<file path="src/rtl/volt_monitor.sv">
// Serial-ADC frame qualifier: captures volt at the end of each long-enough cs_n frame,
// block-averages 2^AVG_LOG2 samples and drives debounced, hysteretic OV/UV flags.
module volt_monitor #(
    parameter int unsigned AVG_LOG2 = 3,
    parameter int unsigned MIN_CONV = 640,
    parameter logic [15:0] OV_SET   = 16'd52000,
    parameter logic [15:0] OV_CLR   = 16'd50000,
    parameter logic [15:0] UV_SET   = 16'd8000,
    parameter logic [15:0] UV_CLR   = 16'd10000,
    parameter int unsigned DEB      = 3
) (
    input  logic        clk,
    input  logic        rst_n,
    input  logic        cs_n,
    input  logic [15:0] volt,
    output logic [15:0] sample,
    output logic        sample_vld,
    output logic [15:0] avg,
    output logic        avg_vld,
    output logic        ov_flag,
    output logic        uv_flag,
    output logic        short_err
);

    localparam int unsigned DW    = 16;
    localparam int unsigned AW    = DW + AVG_LOG2;
    localparam int unsigned CW    = AVG_LOG2;
    localparam int unsigned LW    = 16;
    localparam int unsigned DBW   = 4;
    localparam int unsigned NSAMP = 1 << AVG_LOG2;

    typedef enum logic [1:0] {
        IDLE  = 2'd0,
        CONV  = 2'd1,
        LATCH = 2'd2
    } state_e;

    state_e           state_q, state_d;
    logic             cs_d1_q, cs_d2_q;
    logic [LW-1:0]    len_q, len_d;
    logic [AW-1:0]    acc_q, acc_d;
    logic [CW-1:0]    cnt_q, cnt_d;
    logic [DW-1:0]    sample_q, sample_d;
    logic             sample_vld_q, sample_vld_d;
    logic [DW-1:0]    avg_q, avg_d;
    logic             avg_vld_q, avg_vld_d;
    logic [DBW-1:0]   ov_cnt_q, ov_cnt_d;
    logic [DBW-1:0]   uv_cnt_q, uv_cnt_d;
    logic             ov_q, ov_d;
    logic             uv_q, uv_d;
    logic             short_q, short_d;

    logic [AW-1:0]    sum_c;
    logic             ov_hit;
    logic             uv_hit;
    logic [DBW-1:0]   ov_next;
    logic [DBW-1:0]   uv_next;

    assign sum_c = acc_q + AW'(volt);

    // Frame FSM, accumulator and debounce next-state
    always_comb begin
        state_d      = state_q;
        len_d        = len_q;
        acc_d        = acc_q;
        cnt_d        = cnt_q;
        sample_d     = sample_q;
        sample_vld_d = 1'b0;
        avg_d        = avg_q;
        avg_vld_d    = 1'b0;
        ov_cnt_d     = ov_cnt_q;
        uv_cnt_d     = uv_cnt_q;
        ov_d         = ov_q;
        uv_d         = uv_q;
        short_d      = 1'b0;
        ov_hit       = ov_q ? (avg_q < OV_CLR) : (avg_q > OV_SET);
        uv_hit       = uv_q ? (avg_q > UV_CLR) : (avg_q < UV_SET);
        ov_next      = ov_hit ? (ov_cnt_q + DBW'(1)) : '0;
        uv_next      = uv_hit ? (uv_cnt_q + DBW'(1)) : '0;

        case (state_q)
            IDLE: begin
                if (!cs_d2_q) begin
                    state_d = CONV;
                    len_d   = LW'(1);
                end
            end
            CONV: begin
                if (cs_d2_q) begin
                    if (len_q >= LW'(MIN_CONV)) begin
                        state_d = LATCH;
                    end else begin
                        short_d = 1'b1;
                        state_d = IDLE;
                    end
                end else if (len_q != '1) begin
                    len_d = len_q + LW'(1);
                end
            end
            LATCH: begin
                // cs_n activity here is ignored; IDLE restarts the next frame
                state_d      = IDLE;
                sample_d     = volt;
                sample_vld_d = 1'b1;
                if (cnt_q == CW'(NSAMP - 1)) begin
                    avg_d     = DW'(sum_c >> AVG_LOG2);
                    avg_vld_d = 1'b1;
                    acc_d     = '0;
                    cnt_d     = '0;
                end else begin
                    acc_d = sum_c;
                    cnt_d = cnt_q + CW'(1);
                end
            end
            default: state_d = IDLE;
        endcase

        // Flags move one cycle after the average they are judged on
        if (avg_vld_q) begin
            if (ov_next == DBW'(DEB)) begin
                ov_d     = ~ov_q;
                ov_cnt_d = '0;
            end else begin
                ov_cnt_d = ov_next;
            end
            if (uv_next == DBW'(DEB)) begin
                uv_d     = ~uv_q;
                uv_cnt_d = '0;
            end else begin
                uv_cnt_d = uv_next;
            end
        end
    end

    always_ff @(posedge clk or negedge rst_n) begin
        if (!rst_n) begin
            state_q      <= IDLE;
            cs_d1_q      <= 1'b1;
            cs_d2_q      <= 1'b1;
            len_q        <= '0;
            acc_q        <= '0;
            cnt_q        <= '0;
            sample_q     <= '0;
            sample_vld_q <= 1'b0;
            avg_q        <= '0;
            avg_vld_q    <= 1'b0;
            ov_cnt_q     <= '0;
            uv_cnt_q     <= '0;
            ov_q         <= 1'b0;
            uv_q         <= 1'b0;
            short_q      <= 1'b0;
        end else begin
            state_q      <= state_d;
            cs_d1_q      <= cs_n;
            cs_d2_q      <= cs_d1_q;
            len_q        <= len_d;
            acc_q        <= acc_d;
            cnt_q        <= cnt_d;
            sample_q     <= sample_d;
            sample_vld_q <= sample_vld_d;
            avg_q        <= avg_d;
            avg_vld_q    <= avg_vld_d;
            ov_cnt_q     <= ov_cnt_d;
            uv_cnt_q     <= uv_cnt_d;
            ov_q         <= ov_d;
            uv_q         <= uv_d;
            short_q      <= short_d;
        end
    end

    assign sample     = sample_q;
    assign sample_vld = sample_vld_q;
    assign avg        = avg_q;
    assign avg_vld    = avg_vld_q;
    assign ov_flag    = ov_q;
    assign uv_flag    = uv_q;
    assign short_err  = short_q;

endmodule
</file>
<file path="config.mk">
export PLATFORM = asap7
export DESIGN_NAME = volt_monitor
export DESIGN_NICKNAME = d
export VERILOG_FILES = /design/src/rtl/volt_monitor.sv
export SDC_FILE = /design/constraint.sdc
export NUM_CORES = 1
export LEC_CHECK = 0
export ABC_AREA = 1
export BUFFER_PORTS_ARGS = -buffer_cell BUFx2_ASAP7_75t_R
export CORE_MARGIN = 2
export CORE_UTILIZATION = 50
export CORNER = BC
export CTS_CLUSTER_DIAMETER = 8
export DETAILED_ROUTE_END_ITERATION = 12
export HOLD_SLACK_MARGIN = 8.0
export PLACE_DENSITY = 0.73
export SLEW_MARGIN = 20
export SYNTH_ARGS = -nofsm -noshare
export SYNTH_HDL_FRONTEND = slang
export SYNTH_SLANG_ARGS = --single-unit
</file>
<file path="constraint.sdc">
# times in ps, capacitances in fF
create_clock -name clk -period 480 [get_ports clk]
set_input_delay 96 -clock clk [delete_from_list [all_inputs] [get_ports clk]]
set_output_delay 96 -clock clk [all_outputs]
set_load 10 [all_outputs]
</file>
==> results.md, run 1 <==
- Post-synth top area share: 38.20%
- I/O pin count: 56
- TritonRoute pass-1 iters: 3
- Fin worst setup slack: 147.3 ps
- Synth async-reset ratio: 100.0%
- Synth Register Bits: 87
- Prevailing post-synth register cell: DFFASRHQNx1
- CP max stage cell: DFFASRHQNx1
- Crit end category: register
- Hold-critical path depth: 1
- CTS Buf Count: 9
- Final Cycle Share: 69.31%
- Core Footprint: 169.4 sq um
- Post-place setup slack: 158.5 ps
- Reg-to-Reg Start: state_q[0]
- Mean area per synthesized cell: 0.1308 sq um
- FP Rows: 48
- Post-CTS setup buffer count: 0
- Initial Util: 50.98%
- Vias/cell: 6.443
- Most common cell after layout, fill and taps aside: INVx1
- Yosys cell types: 35
- ANT nets after route: 0
- Root Buffer: BUFx4
- Synth area leaders: DFFASRHQNx1, NOR2x1, NAND2x1, INVx1, OAI21x1
- DIE WIDTH: 17.14 microns
- Post-CTS Hold Buffers: 0
- Fillers: 941
- Fin crit period: 332.7 ps
- Area delta synth->final: 13.00%
- CTS tree: done
- Final Hold Fails: 0
- Number of global-route vias before repair: 5315
- Share of cells above drive strength 1: 21.88%
- Largest stage delay, worst path: 71 ps
- Outcome: finished, final reports clean
- Worst-skew pair later-pin latency: 51 ps
- Remaining Overflow, GRT: 0
- CP Max Fanout: 19
- Pint: 0.2660 mW
- Die area: 293.8 sq um
- Endpoints failing setup: 0
- First-pass GRT wire length: 2568 microns
- Area leader, netlist: DFFASRHQNx1
- Worst path most repeated cell: INVx1
- PwrDens: 4301 nW/um^2
- Switching Fraction: 36.59%
- Residual DRC count: 0
- CP Launch Type: register
- Register area share after synthesis: 38.20%
- Combinational share of power: 16.4%
- Routability cong.: 0.5786
- Depth of the worst register-to-register path: 6
- Critical path arrival: 369 ps
- Aggregate routed wire length: 1561 microns
- Nets: 815
- WL per Instance: 1.742 microns
- H-Tree Depth: 3
- Mapped Area: 86.34 sq um
- Total power: 0.4196 mW
- Port bufs: 55
- Flop-to-flop setup slack: 147 ps
- Clock skew: 5.127 ps
- Leakage power: 53.00 nW
- Initial drt markers: 120
- Worst-path cell chain: INVx1 -> NOR2x1 -> INVx1 -> AO21x1 -> INVx1 -> AO22x1
- Reg-to-reg endpoint: acc_q[10]
- Max IR drop VDD: 1635 uV
- Final hold slack: 31.09 ps
- Largest net degree at the start of global routing: 46
- Hold Path Sink: cs_d2_q
- Die height: 17.14 microns
- Slew Limit Headroom: 45.50%
- TNS Setup: 0 ps
- Synth Instances: 660
- # diodes: 0
- Hold wc startpoint: cs_d1_q
- Maxcap violations: 0
- DRT M2 WL: 638 microns
- GRT Overall Usage: 6.525%
- Hold WC Path Type: reg2reg
- Worst slew pin tran: 174.4 ps
- Crit path kind: reg2reg
- WL M3: 736 microns
- Syn. warnings: 1
- Clk pwr share: 41.6%
- Seq pwr share: 42.0%
- M4 Routed Length: 144 microns
- Worst path required time: 516 ps
- Commonest non-fill, non-tap cells in the layout: INVx1, DFFASRHQNx1, TIEHIx1, NOR2x1, NAND2x1
- Clock-pin slew on the worst setup and hold paths: 24 ps
- FMAX: 3006 MHz
- Clk buf depth: 2
- Clk sinks: 87
- Placed wire-length estimate after detailed placement: 1237 microns
- RSZ-0062 raised after global routing: no
- Post_cts resized: 0
- Switching pwr: 0.1535 mW
- Max-slew violations: 0
- Via count of the routed design: 5773
metrics by stage:
step,cell area (sq um),std cells,utilization [%]
floorplan,90.10,746,-
global placement,95.63,880,56.47
detailed placement,95.63,880,56.47
CTS,97.57,896,57.61
global route,97.57,896,57.61
finish,97.57,896,57.61
flip-flops by register name (all words and copies together) (netlist names):
register / cells
len_q: 16
avg_vld: 1
cnt_q: 3
ov_cnt_q: 4
short_err: 1
acc_q: 19
cs_d1_q: 1
ov_flag: 1
uv_cnt_q: 4
sample: 16
avg: 16
state_q: 2
uv_flag: 1
sample_vld: 1
cs_d2_q: 1
per-layer routing:
layer  GRT usage [%]  part of all wire (%)
M7                 0                     0
M6                 0                     0
M5             1.916                   2.7
M4             1.728                   9.2
M3             12.39                    47
M2             15.80                    41
how the worst max path moves through the flow:
stage,start,end,depth (start not counted)
3_3_place_gp,state_q[0],acc_q[7],6
5_1_grt,state_q[0],avg[10],7
6_report,state_q[0],acc_q[10],6
4_1_cts,state_q[0],avg[10],7
3_5_place_dp,state_q[0],avg[10],7
2_1_floorplan,volt[0],acc_q[18],11
kinds of logic (layout without fill, tap and decap cells):
kind of cell | after synthesis | after routing | share of synthesized area [%]
other cells | 1 | 87 | 0.05066
fa+ha+maj | 6 | 6 | 0.9963
buf+inv | 139 | 193 | 7.937
flops | 87 | 87 | 38.20
simple gates | 247 | 247 | 27.95
compound gates | 144 | 144 | 18.19
xor+xnor | 36 | 36 | 6.687
final cells by class:
class                      count  area (sq um)  area share, %
multi-input combinational    433         46.47          47.62
sequential                    87         32.98          33.80
inverter                     118         5.220          5.350
timing repair buffer          59         4.359          4.468
tie                           87         3.805          3.900
tap                           96         2.799          2.869
clock buffer                  10         1.152          1.181
clock inverter                 6        0.7873         0.8069
critical path, delay by kind of cell, from the launching register on:
kind / cells / cell delay, ps
buf+inv: 3 / 95
simple gates: 1 / 59
compound gates: 2 / 86
flops: 1 / 71
Yosys cell counts, types with 3 or more instances:
cell type	number
XNOR2x2	16
OA211x2	3
AND3x1	17
NAND2x1	83
OAI21x1	41
BUFx2	18
NAND3x1	11
AND2x2	27
OA21x2	9
NOR2x1	84
INVx1	115
NAND2x2	10
DFFASRHQNx1	87
AOI21x1	32
OAI22x1	7
XOR2x2	20
AO21x1	44
NOR3x1	5
MAJx2	5
AO22x1	6
power by group through the flow:
stage               combinational, mW  sequential (mW)  clock [mW]
floorplan                      0.0529            0.181           0
global placement               0.0680            0.182           0
detailed placement             0.0685            0.182           0
CTS                            0.0685            0.176       0.177
global route                   0.0721            0.176       0.186
finish                         0.0688            0.176       0.175
Power figures use the tool's default switching activity.
==> inputs of run 2 (changes only) <==
--- a/config.mk
+++ b/config.mk
@@ -13,7 +13,7 @@
 export CTS_CLUSTER_DIAMETER = 8
 export DETAILED_ROUTE_END_ITERATION = 12
 export HOLD_SLACK_MARGIN = 8.0
-export PLACE_DENSITY = 0.73
+export PLACE_DENSITY = 0.76
 export SLEW_MARGIN = 20
 export SYNTH_ARGS = -nofsm -noshare
 export SYNTH_HDL_FRONTEND = slang
==> constraint.sdc (replaced) <==
# times in ps, capacitances in fF
create_clock -name clk -period 288 [get_ports clk]
set_input_delay 57.6 -clock clk [delete_from_list [all_inputs] [get_ports clk]]
set_output_delay 57.6 -clock clk [all_outputs]
set_load 10 [all_outputs]
==> run 2 against run 1 <==
  * Clock power is 86% higher
  * Critical path depth is 5 higher
  * Die area stayed put
  * Utilization grew 0.53 points
  * Largest power group is now the clock network
  * Flip-flop and latch count unchanged
  * Register-to-register slack got worse by 110 ps
  * Maximum frequency is 30% higher
==> results.md, run 2 (synthesis gave the netlist of run 1 again) <==
- FMAX: 3914 MHz (+30%)
- Clock-pin slew on the worst setup and hold paths: 21 ps (-2 ps)
- Initial Util: 50.98% (unchanged)
- GRT Overall Usage: 6.617% (+0.092 points)
- Core Footprint: 169.4 sq um (unchanged)
- DRT M2 WL: 625 microns (-2.0%)
- Vias/cell: 6.401 (-0.65%)
- TNS Setup: 0 ps (unchanged)
- Area delta synth->final: 14.05%
- Critical path arrival: 290 ps (-79 ps)
- Hold WC Path Type: in2reg
- Largest net degree at the start of global routing: 47 (+2.2%)
- CP Max Fanout: 16 (-3)
- Clock skew: 4.265 ps (-0.8621 ps)
- Endpoints failing setup: 0 (unchanged)
- Aggregate routed wire length: 1585 microns (+1.5%)
- CTS tree: done
- Via count of the routed design: 5793 (+0.35%)
- Most flop-heavy register: acc_q
- Leakage power: 54.17 nW (+2.2%)
- TritonRoute pass-1 iters: 3 (unchanged)
- Post_cts resized: 0 (unchanged)
- CP Launch Type: register
- Worst-skew pair later-pin latency: 50 ps (about the same)
- WL per Instance: 1.751 microns (+0.53%)
- Outcome: finished, final reports clean
- Final Hold Fails: 0 (unchanged)
- Max-slew violations: 0 (unchanged)
- DIE WIDTH: 17.14 microns (unchanged)
- Commonest non-fill, non-tap cells in the layout: INVx1, DFFASRHQNx1, TIEHIx1, NOR2x1, NAND2x1
- Crit path kind: reg2reg
- RSZ-0062 raised after global routing: no
- H-Tree Depth: 3 (unchanged)
- Final Cycle Share: 88.72% (+19 points)
- Final instance area: 98.47 sq um (+0.93%)
- Nets: 824 (+1.1%)
- Remaining Overflow, GRT: 0 (unchanged)
- Residual DRC count: 0 (unchanged)
- PwrDens: 7456 nW/um^2 (+73%)
- Initial drt markers: 152 (+27%)
- CTS Buf Count: 9 (unchanged)
- ANT nets after route: 0 (unchanged)
- Die height: 17.14 microns (unchanged)
- Number of global-route vias before repair: 5352 (+0.70%)
- First-pass GRT wire length: 2630 microns (+2.4%)
- Most common cell after layout, fill and taps aside: INVx1
- Placed wire-length estimate after detailed placement: 1257 microns (+1.6%)
- Clk buf depth: 2 (unchanged)
- WL M3: 792 microns (+7.6%)
- Share of cells above drive strength 1: 22.74% (+0.87 points)
- Area post-placement: 96.39 sq um (+0.79%)
- M4 Routed Length: 133 microns (-7.6%)
- Port bufs: 55 (unchanged)
- # diodes: 0 (unchanged)
- I/O pin count: 56 (unchanged)
- Clk sinks: 87 (unchanged)
- Flop-to-flop setup slack: 32 ps (-115 ps)
- Root Buffer: BUFx4
- Worst path required time: 323 ps (-193 ps)
- Post-layout util: 58.14% (+0.53 points)
- Crit end category: register
- Slew Limit Headroom: 62.23% (+17 points)
- Worst slew pin tran: 120.9 ps (-53.54 ps)
- FP Rows: 48 (unchanged)
- Die area: 293.8 sq um (unchanged)
- Routability cong.: 0.5688 (-1.7%)
- Max FFs per register: 19 (unchanged)
- Fin crit period: 255.5 ps (-77.16 ps)
- Fillers: 905 (-3.8%)
- Max IR drop VDD: 2468 uV (+51%)
- Maxcap violations: 0 (unchanged)
==> run 2: cell count changes in the layout (fill, tap and decap cells not counted), sizes merged <==
cell | previous run | this run
BUF | 69 | 83
CKINVDC | 1 | 0
INV | 123 | 119
==> run 2: layout make-up <==
type / instances / area, sq um / area share, %
multi-input cells: 433 / 46.47 / 47.19
flip-flops and latches: 87 / 32.98 / 33.49
inverters: 118 / 5.220 / 5.301
repair buffers: 68 / 5.190 / 5.271
tie cells: 87 / 3.805 / 3.864
well taps: 96 / 2.799 / 2.843
clock buffers: 15 / 1.939 / 1.969
clock inverters: 1 / 0.07290 / 0.07403
==> run 2: worst max-delay path, stage by stage (launching register included) <==
cell         delay, ps
DFFASRHQNx1         54
NOR2x2              16
NAND2x2             16
NOR2x2              16
NAND3x2             19
NOR3x2              16
NAND3x2             19
NOR2x1              12
AOI21x1             11
BUFx3               32
NAND2x1             16
NAND2x2              9
==> run 2: power breakdown <==
group | switching [mW] | internal (mW)
registers | 0.00366 | 0.289
logic | 0.0746 | 0.0413
clock network | 0.154 | 0.171
total | 0.233 | 0.501
==> run 2: routing by layer <==
| metal | global-route usage, % | part of all wire (%) |
|---|---|---|
| M7 | 0 | 0 |
| M6 | 0 | 0 |
| M5 | 1.457 | 2.1 |
| M4 | 2.055 | 8.4 |
| M3 | 13.19 | 50 |
| M2 | 15.45 | 39 |
==> run 2: timing repair <==
item	CTS	global route
endpoints found under the hold margin	1	0
hold buffers	1	0
endpoints found under the setup margin	0	0
setup buffers	0	0
==> run 2: worst paths after layout <==
check / start / to / cells after the start
min in group asynchronous: rst_n / acc_q[10] / 1
hold / removal: cs_n / cs_d1_q / 2
hold reg to reg: cs_d1_q / cs_d2_q / 1
setup reg to reg: len_q[0] / len_q[3] / 11
max in group asynchronous: rst_n / ov_cnt_q[3] / 2
setup / recovery: len_q[0] / len_q[3] / 11
==> run 2: stage by stage <==
| stage | cells | setup WS, ps | power (mW) | hold slack (ps) |
|---|---|---|---|---|
| global route | 905 | 23.76 | 0.7561 | 14.51 |
| detailed placement | 888 | 35.83 | 0.4174 | 31.30 |
| floorplan | 746 | 46.05 | 0.3900 | 30.83 |
| CTS | 905 | 33.23 | 0.7377 | 15.61 |
| global placement | 888 | 43.09 | 0.4161 | 31.34 |
| finish | 905 | 32.48 | 0.7342 | 16.69 |
==> inputs of run 3 (changes only) <==
--- a/config.mk
+++ b/config.mk
@@ -14,6 +14,7 @@
 export DETAILED_ROUTE_END_ITERATION = 12
 export HOLD_SLACK_MARGIN = 8.0
 export PLACE_DENSITY = 0.76
+export RECOVER_POWER = 100
 export SLEW_MARGIN = 20
 export SYNTH_ARGS = -nofsm -noshare
 export SYNTH_HDL_FRONTEND = slang
==> run 3 against run 2 <==
  * Die area is the same
  * Critical path depth is the same
  * Register-to-register slack lost 12 ps
  * First-iteration DRC count shrank 1.3%
  * Maximum frequency shrank 4.4%
  * Cell count is the same
  * Utilization shrank 0.26 points
  * Sequential share of layout area grew 0.15 points
  * Worst hold slack gained 0.55 ps
  * Non-clock buffer count is the same
  * Power is essentially flat
  * Clock-buffer cell count is the same
  * Critical path type unchanged
  * Highest routed layer unchanged
==> results.md, run 3 (synthesis gave the netlist of run 1 again) <==
- Vias/cell: 6.389 (-0.19%)
- Reg-to-reg endpoint: len_q[3]
- Clk buf depth: 2 (unchanged)
- Share of cells above drive strength 1: 22.37% (-0.37 points)
- Remaining Overflow, GRT: 0 (unchanged)
- Routability cong.: 0.5688 (unchanged)
- Placed wire-length estimate after detailed placement: 1257 microns (unchanged)
- Clock-pin slew on the worst setup and hold paths: 20 ps (about the same)
- Nets: 824 (unchanged)
- TNS Setup: 0 ps (unchanged)
- PwrDens: 7483 nW/um^2 (+0.36%)
- CP Launch Type: register
- RSZ-0062 raised after global routing: no
- FP Rows: 48 (unchanged)
- CTS Buf Count: 9 (unchanged)
- Residual DRC count: 0 (unchanged)
- Port bufs: 55 (unchanged)
- Final Cycle Share: 92.77% (+4.0 points)
- Hold Path Sink: cs_d1_q
- CTS tree: done
- WL per Instance: 1.752 microns (about the same)
- Maxcap violations: 0 (unchanged)
- Most flop-heavy register: acc_q
- Number of global-route vias before repair: 5352 (unchanged)
- Fin crit period: 267.2 ps (+11.64 ps)
- Hold-critical path depth: 2 (unchanged)
- Post_cts resized: 0 (unchanged)
- Clock skew: 3.290 ps (-0.9747 ps)
- Leakage power: 53.64 nW (-0.98%)
- Die height: 17.14 microns (unchanged)
- # diodes: 0 (unchanged)
- Initial Util: 50.98% (unchanged)
- Hold wc startpoint: cs_n
- Clk sinks: 87 (unchanged)
- Depth of the worst register-to-register path: 11 (unchanged)
- Flop-to-flop setup slack: 21 ps (-12 ps)
- Worst-skew pair later-pin latency: 49 ps (about the same)
- Hold WC Path Type: in2reg
- Reg-to-Reg Start: len_q[0]
- Aggregate routed wire length: 1586 microns (about the same)
- Initial drt markers: 150 (-1.3%)
- Crit end category: register
- H-Tree Depth: 3 (unchanged)
- Max FFs per register: 19 (unchanged)
- TritonRoute pass-1 iters: 4 (+1)
- Area of the multi-input gates: 46.20 sq um (-0.56%)
- First-pass GRT wire length: 2630 microns (unchanged)
- Endpoints failing setup: 0 (unchanged)
- Core Footprint: 169.4 sq um (unchanged)
- Max-slew violations: 0 (unchanged)
- Crit path kind: reg2reg
- CP max stage cell: DFFASRHQNx1
- Final Hold Fails: 0 (unchanged)
- Critical path arrival: 302 ps (+12 ps)
- I/O pin count: 56 (unchanged)
- Commonest non-fill, non-tap cells in the layout: INVx1, DFFASRHQNx1, TIEHIx1, NOR2x1, NAND2x1
- Area delta synth->final: 13.54%
- DIE WIDTH: 17.14 microns (unchanged)
- Outcome: finished, final reports clean
- Worst slew pin tran: 178.0 ps (+57.11 ps)
- Slew Limit Headroom: 44.39% (-18 points)
- Most common cell after layout, fill and taps aside: INVx1
- Max IR drop VDD: 2467 uV (about the same)
- Final hold slack: 17.23 ps (+0.5458 ps)
- Root Buffer: BUFx4
- Die area: 293.8 sq um (unchanged)
- Largest net degree at the start of global routing: 47 (unchanged)
- Register area: 32.98 sq um (unchanged)
- Largest stage delay, worst path: 54 ps (about the same)
- FMAX: 3743 MHz (-4.4%)
- Fillers: 906 (+0.11%)
- ANT nets after route: 0 (unchanged)
- Worst-path cell chain: NOR2x2 -> NAND2x2 -> NOR2x2 -> NAND3x1 -> NOR3x2 -> NAND3x1 -> NOR2x1 -> AOI21x1 -> BUFx3 -> NAND2x1 -> NAND2x2
- CP Max Fanout: 16 (unchanged)
- Worst path required time: 323 ps (about the same)
- Via count of the routed design: 5782 (-0.19%)
- GRT Overall Usage: 6.617% (unchanged)
## run 3: cell count changes in the layout (fill, tap and decap cells not counted)
cell	change
BUFx2	+7
BUFx3	-6
NAND3x1	+2
NAND3x2	-2
BUFx6f	-1
INVx1	+1
INVx2	-1
## run 3: per-layer routing
metal,track usage (%),part of all wire (%),up-vias,wire length [microns]
M1,-,-,2252,-
M2,15.45,39,3223,626
M3,13.19,50,265,793
M4,2.055,8.3,42,132
M5,1.457,2.1,0,33
M6,0,0,0,0
M7,0,0,-,0
## run 3: timing repair
| item | in CTS | in global routing |
|---|---|---|
| endpoints found under the hold margin | 1 | 0 |
| setup buffers | 0 | 0 |
| hold buffers | 1 | 0 |
| setup endpoints to repair | 0 | 0 |
## run 3: worst max-delay path, delay by kind of cell (launching register included)
kind | cells | cell delay (ps)
buf+inv | 1 | 31
simple gates | 9 | 151
compound gates | 1 | 11
flops | 1 | 54
## run 3: area by class of cell
cell class | count | share of cell area [%]
clock buffer | 15 | 1.978
clock inverter | 1 | 0.07436
inverter | 118 | 5.309
multi-input combinational | 433 | 47.13
sequential | 87 | 33.64
tap | 96 | 2.855
tie | 87 | 3.882
timing repair buffer | 68 | 5.131
## run 3: report_power, final
group	total, mW	switching [mW]	internal, mW	leakage (nW)
sequential	0.293	0.00366	0.290	9.39
clock	0.325	0.154	0.171	1.66
combinational	0.115	0.0746	0.0408	42.6
total	0.734	0.233	0.501	53.6
## run 3: worst max path at each step
stage	cells past startpoint	start	end	slack, ps
after detailed placement	11	len_q[0]	len_q[8]	36
after global routing	11	len_q[0]	len_q[3]	12
final	11	len_q[0]	len_q[3]	21
after CTS	11	len_q[0]	len_q[2]	33
after global placement	11	len_q[0]	len_q[1]	43
after floorplan	11	len_q[0]	len_q[7]	46
## run 3: through the flow
stage	power (mW)	worst slack, ps	instances	util, %	cell area [sq um]
4_1_cts	0.7377	33.23	905	58.14	98.47
3_5_place_dp	0.4174	35.83	888	56.91	96.39
2_1_floorplan	0.3900	46.05	746	-	90.10
5_1_grt	0.7555	12.15	905	57.89	98.04
3_3_place_gp	0.4161	43.09	888	56.91	96.39
6_report	0.7336	20.84	905	57.89	98.04
